### src/rtl/operand_stack16b.sv
// LIFO operand stack with registered TOS/NOS and sticky overflow/underflow flags.
// Latency: 1 cycle from request to outputs; no backpressure, illegal requests are dropped and flagged.
module operand_stack16b #(
    parameter int WIDTH = 16,
    parameter int DEPTH = 16,
    parameter int CNT_W = 5
) (
    input  logic             clk,
    input  logic             reset,
    input  logic [WIDTH-1:0] din,
    input  logic             push,
    input  logic             pop,
    output logic [WIDTH-1:0] tos,
    output logic [WIDTH-1:0] nos,
    output logic [CNT_W-1:0] count,
    output logic             empty,
    output logic             full,
    output logic             overflow,
    output logic             underflow
);

    localparam int AW = $clog2(DEPTH);

    logic [WIDTH-1:0] mem_q [DEPTH];

    logic [WIDTH-1:0] tos_q, tos_d;
    logic [WIDTH-1:0] nos_q, nos_d;
    logic [CNT_W-1:0] count_q, count_d;
    logic             overflow_q, overflow_d;
    logic             underflow_q, underflow_d;

    logic             mem_we;
    logic [AW-1:0]    mem_waddr;
    logic [AW-1:0]    top_idx;
    logic [AW-1:0]    nos_idx;
    logic             is_empty;
    logic             is_full;

    always_comb begin
        tos_d       = tos_q;
        nos_d       = nos_q;
        count_d     = count_q;
        overflow_d  = overflow_q;
        underflow_d = underflow_q;
        mem_we      = 1'b0;
        mem_waddr   = count_q[AW-1:0];
        is_empty    = (count_q == '0);
        is_full     = (count_q == CNT_W'(DEPTH));
        // Modulo index arithmetic stays correct at count == DEPTH since AW drops the MSB.
        top_idx     = count_q[AW-1:0] - AW'(1);
        nos_idx     = count_q[AW-1:0] - AW'(3);

        case ({push, pop})
            2'b10: begin
                if (!is_full) begin
                    mem_we  = 1'b1;
                    count_d = count_q + CNT_W'(1);
                    tos_d   = din;
                    nos_d   = tos_q;
                end else begin
                    overflow_d = 1'b1;
                end
            end
            2'b01: begin
                if (!is_empty) begin
                    count_d = count_q - CNT_W'(1);
                    tos_d   = nos_q;
                    nos_d   = (count_q >= CNT_W'(3)) ? mem_q[nos_idx] : '0;
                end else begin
                    underflow_d = 1'b1;
                end
            end
            2'b11: begin
                if (!is_empty) begin
                    mem_we    = 1'b1;
                    mem_waddr = top_idx;
                    tos_d     = din;
                end else begin
                    underflow_d = 1'b1;
                end
            end
            default: ;
        endcase
    end

    always_ff @(posedge clk) begin
        if (reset) begin
            tos_q       <= '0;
            nos_q       <= '0;
            count_q     <= '0;
            overflow_q  <= 1'b0;
            underflow_q <= 1'b0;
        end else begin
            tos_q       <= tos_d;
            nos_q       <= nos_d;
            count_q     <= count_d;
            overflow_q  <= overflow_d;
            underflow_q <= underflow_d;
        end
    end

    // Storage needs no reset; count gates what is visible.
    always_ff @(posedge clk) begin
        if (mem_we && !reset) begin
            mem_q[mem_waddr] <= din;
        end
    end

    assign tos       = tos_q;
    assign nos       = nos_q;
    assign count     = count_q;
    assign empty     = (count_q == '0);
    assign full      = (count_q == CNT_W'(DEPTH));
    assign overflow  = overflow_q;
    assign underflow = underflow_q;

endmodule

### config.mk
export PLATFORM = ihp-sg13g2
export DESIGN_NAME = operand_stack16b
export DESIGN_NICKNAME = d
export VERILOG_FILES = /design/src/rtl/operand_stack16b.sv
export SDC_FILE = /design/constraint.sdc
export NUM_CORES = 1
export LEC_CHECK = 0
export BUFFER_PORTS_ARGS = -buffer_cell sg13g2_buf_4
export CORE_ASPECT_RATIO = 0.7
export CORE_UTILIZATION = 39
export DETAILED_ROUTE_END_ITERATION = 10
export PLACE_DENSITY = 0.6
export SYNTH_ARGS = -nofsm -noshare
export SYNTH_HDL_FRONTEND = slang
export SYNTH_SLANG_ARGS = --single-unit
export TNS_END_PERCENT = 30
### constraint.sdc
create_clock -name clk -period 1.8 [get_ports clk]
set_input_delay 0.18 -clock clk [delete_from_list [all_inputs] [get_ports clk]]
set_output_delay 0.18 -clock clk [all_outputs]
set_load 0.02 [all_outputs]
==> summary.md <==
| Metric | Value |
|---|---|
| Total I/O pin count | `slightly above 60` |
| Final routed wire length divided by cell count | `between 30 and 40 µm` |
| Switching portion of total power | `18.00%` |
| Internal Power | `15.52 mW` |
| First-pass GRT wire length | `77.34 mm` |
| Largest fanout on the critical path | `8` |
| Grt total ovfl | `0` |
| Pins over their fanout limit | `0` |
| Power density cells | `~600 nW/µm²` |
| Worst voltage drop across the vdd grid | `approximately 0.014 V` |
| Area growth from synthesis to layout | `22.17%` |
| Via count of the first global-routing pass | `roughly 11,000` |
| Most frequent standard cell in the layout excluding fill and tap cells | `mux2_1` |
| TritonCTS sink count | `just under 300` |
| Library cell used as clock root buffer | `buf_16` |
| Total routing resource utilization after global routing | `under 10%` |
| Antenna diode instance count | `0` |
| Detailed Route Iter0 Violations | `between 500 and 600` |
| Slew at the pin closest to its max-slew limit | `between 500 and 600 ps` |
| Final wirelength | `slightly above 50 mm` |
| Horizontal die dimension | `343.0 µm` |
| Netlist area before placement | `~26,000 µm²` |
| Detailed placer's ending HPWL | `39.74 mm` |
| Clock Tree Buf Depth | `3` |
| Antenna viol nets, final | `0` |
| Number of I/O port buffers | `60` |
| Total iterations of the first detailed-routing run | `5` |
| Number of clock buffers inserted by TritonCTS | `46` |
| Crit end category | `flop` |
| RSZ-0062 raised after global routing | `no` |
| Area of the core | `~65,000 µm²` |
| Flip-flop and latch count after synthesis | `between 200 and 300` |
| H-tree level count | `3` |
| Max_slew headroom | `about four fifths` |
| Comb pwr share | `a little under an eighth` |
| Detail Route Metal3 WL | `between 20 and 30 mm` |
| Worst Setup Path Type | `flop to flop` |
| Synth warn | `1` |
| Clk slew on worst S/H paths | `~20 ps` |
| Initial antenna violation count | `0` |
| Max-cap viol count | `0` |
| Min cycle time layout | `~1700 ps` |
| Final clock period utilization by the worst path | `~94%` |
| Net Switching | `about 3.4 mW` |
| Share of final-layout standard cells stronger than drive strength 1 | `11.13%` |
| Path type of the worst min-delay path | `input port to flop` |
| Tapcell Cnt | `0` |
| Final Slew Violations | `0` |
| Clock network fraction of design power | `between 30% and 40%` |
| Worst-skew pair later-pin latency | `approximately 270 ps` |
| Routed via count divided by cell count | `around 5.9` |
| Leading register cell type out of synthesis | `dfrbpq_1` |
| Total setup violations reported at the end of the flow | `0` |
| Part of the power in registers | `~57%` |
| Mean Syn Cell Area | `21.85 µm²` |
| Final total power | `approximately 19 mW` |
| Number of different library cells in the post-synthesis netlist | `31` |
| Setup skew after layout | `approximately 5.4 ps` |
| Outcome | `finished, final reports clean` |
| Gate count after technology mapping | `approximately 1,200` |
| DR vias | `a little under 10,000` |
| Type of origin of the critical path | `flop` |
| LEAKAGE | `roughly 2300 nW` |
| Max Fclk | `588.7 MHz` |
| Count of nets after finishing | `approximately 1,700` |
| Post-synthesis sequential area ratio | `between 50% and 60%` |
| TritonCTS clock tree | `built` |
| Row count | `56` |
| Die Height | `approximately 250 µm` |
| Effective utilization at floorplan | `between 30% and 40%` |
| Placer's final routability congestion estimate | `0.4655` |
| Total die area | `85,930 µm²` |
| Metal4 wire length | `~850 µm` |
| Largest net degree at the start of global routing | `9` |
| Fin util | `a little under 50%` |
| Final number of hold-violating endpoints | `0` |
| Metal2 wire length | `roughly 23 mm` |
| Required time of the worst setup path | `1940 ps` |
| Hold bufs inserted after CTS | `0` |
| Commonest cells after routing, fill and taps aside | `mux2_1, tiehi, dfrbpq_1` |
| Arrival time of data at the critical path endpoint | `1840 ps` |
| DRC errors left | `0` |
-- synth_stat cells, types with 24 or more instances --
cell,instances,area share (%)
nand2_1,25,0.70
buf_1,76,2.1
nand2b_1,24,0.84
a22oi_1,77,3.2
o21ai_1,48,1.7
dfrbpq_1,295,56
nor2b_1,41,1.4
buf_2,32,1.1
a221oi_1,46,2.6
mux2_1,319,22
nor2_1,65,1.8
-- sequential cells by signal, indices dropped and copies added, names as in the netlist --
register   count
nos           16
tos           16
mem_q        256
underflow      1
overflow       1
count          5
-- cell type report --
cell class	instances	area, µm²
Clock inverter	1	5.443
Timing Repair Buffer	248	2591
Fill cell	3623	33500
Inverter	20	110.7
Multi-Input combinational cell	736	10100
Clock buffer	49	2223
Sequential cell	295	14450
Tie cell	295	2141
-- logic make-up (layout without fill, tap and decap cells) --
family                    Yosys count  in the layout  share of synthesized area, %
muxes                             325            325                         23.24
DFF                               295            295                         55.83
xor gates and xnor gates            8              8                        0.4486
other                               1            295                       0.02804
AOI/OAI and AO/OA                 202            202                         8.715
buffers and inverters             153            318                         5.180
and+or+nand+nor                   201            201                         6.560
-- critical path, cell delays in order, from the launching register on --
cell and delay (ps):
dfrbpq_1 220, or4_1 280, a21oi_2 120, nand4_1 190, buf_1 130, nor2_1 200
buf_2 240, mux2_1 200
-- worst paths after layout --
| kind | startpoint | end | slack (ps) | depth (start not counted) |
|---|---|---|---|---|
| setup / recovery | count[4] | mem_q[0][10] | 100 | 7 |
| hold / removal | reset | overflow | 90 | 2 |
| hold reg to reg | overflow | overflow | 280 | 2 |
| setup reg to reg | count[4] | mem_q[0][10] | 100 | 7 |
-- through the flow --
step           setup slack (ps)  hold WS [ps]  cells  setup TNS, ps  cell area, µm²
3_5_place_dp             -110.6         278.5   1594          -1746           29360
4_1_cts                   12.48         44.46   1644              0           31600
3_3_place_gp             -124.3         276.1   1594          -1534           29360
6_report                  101.4         85.27   1644              0           31630
2_1_floorplan             340.2         297.0   1479              0           28020
5_1_grt                   2.577         47.83   1644              0           31630
-- routing by layer --
metal   global-route usage (%)  share of wire [%]  vias up
Metal1                       -                  -     5125
Metal2                   15.97                 46     4458
Metal3                   14.93                 53      127
Metal4                  0.1645                1.7        6
Metal5                       0              0.059        -
-- power groups by stage --
stage	Clock [mW]	Combinational (mW)	Sequential, mW
final	5.96	2.17	10.8
after global routing	6.24	2.38	10.9
after CTS	6.00	2.17	10.8
after detailed placement	0	2.15	10.9
after global placement	0	2.12	10.9
after floorplan	0	1.48	10.8
-- repair_timing --
action / 4_1_cts / 5_1_grt
pin swaps: 0 / 1
resized for setup: 2 / 13
setup endpoints to repair: 27 / 57
cloned: 0 / 0
setup buffers: 0 / 0
(Power assumes the default switching activity.)
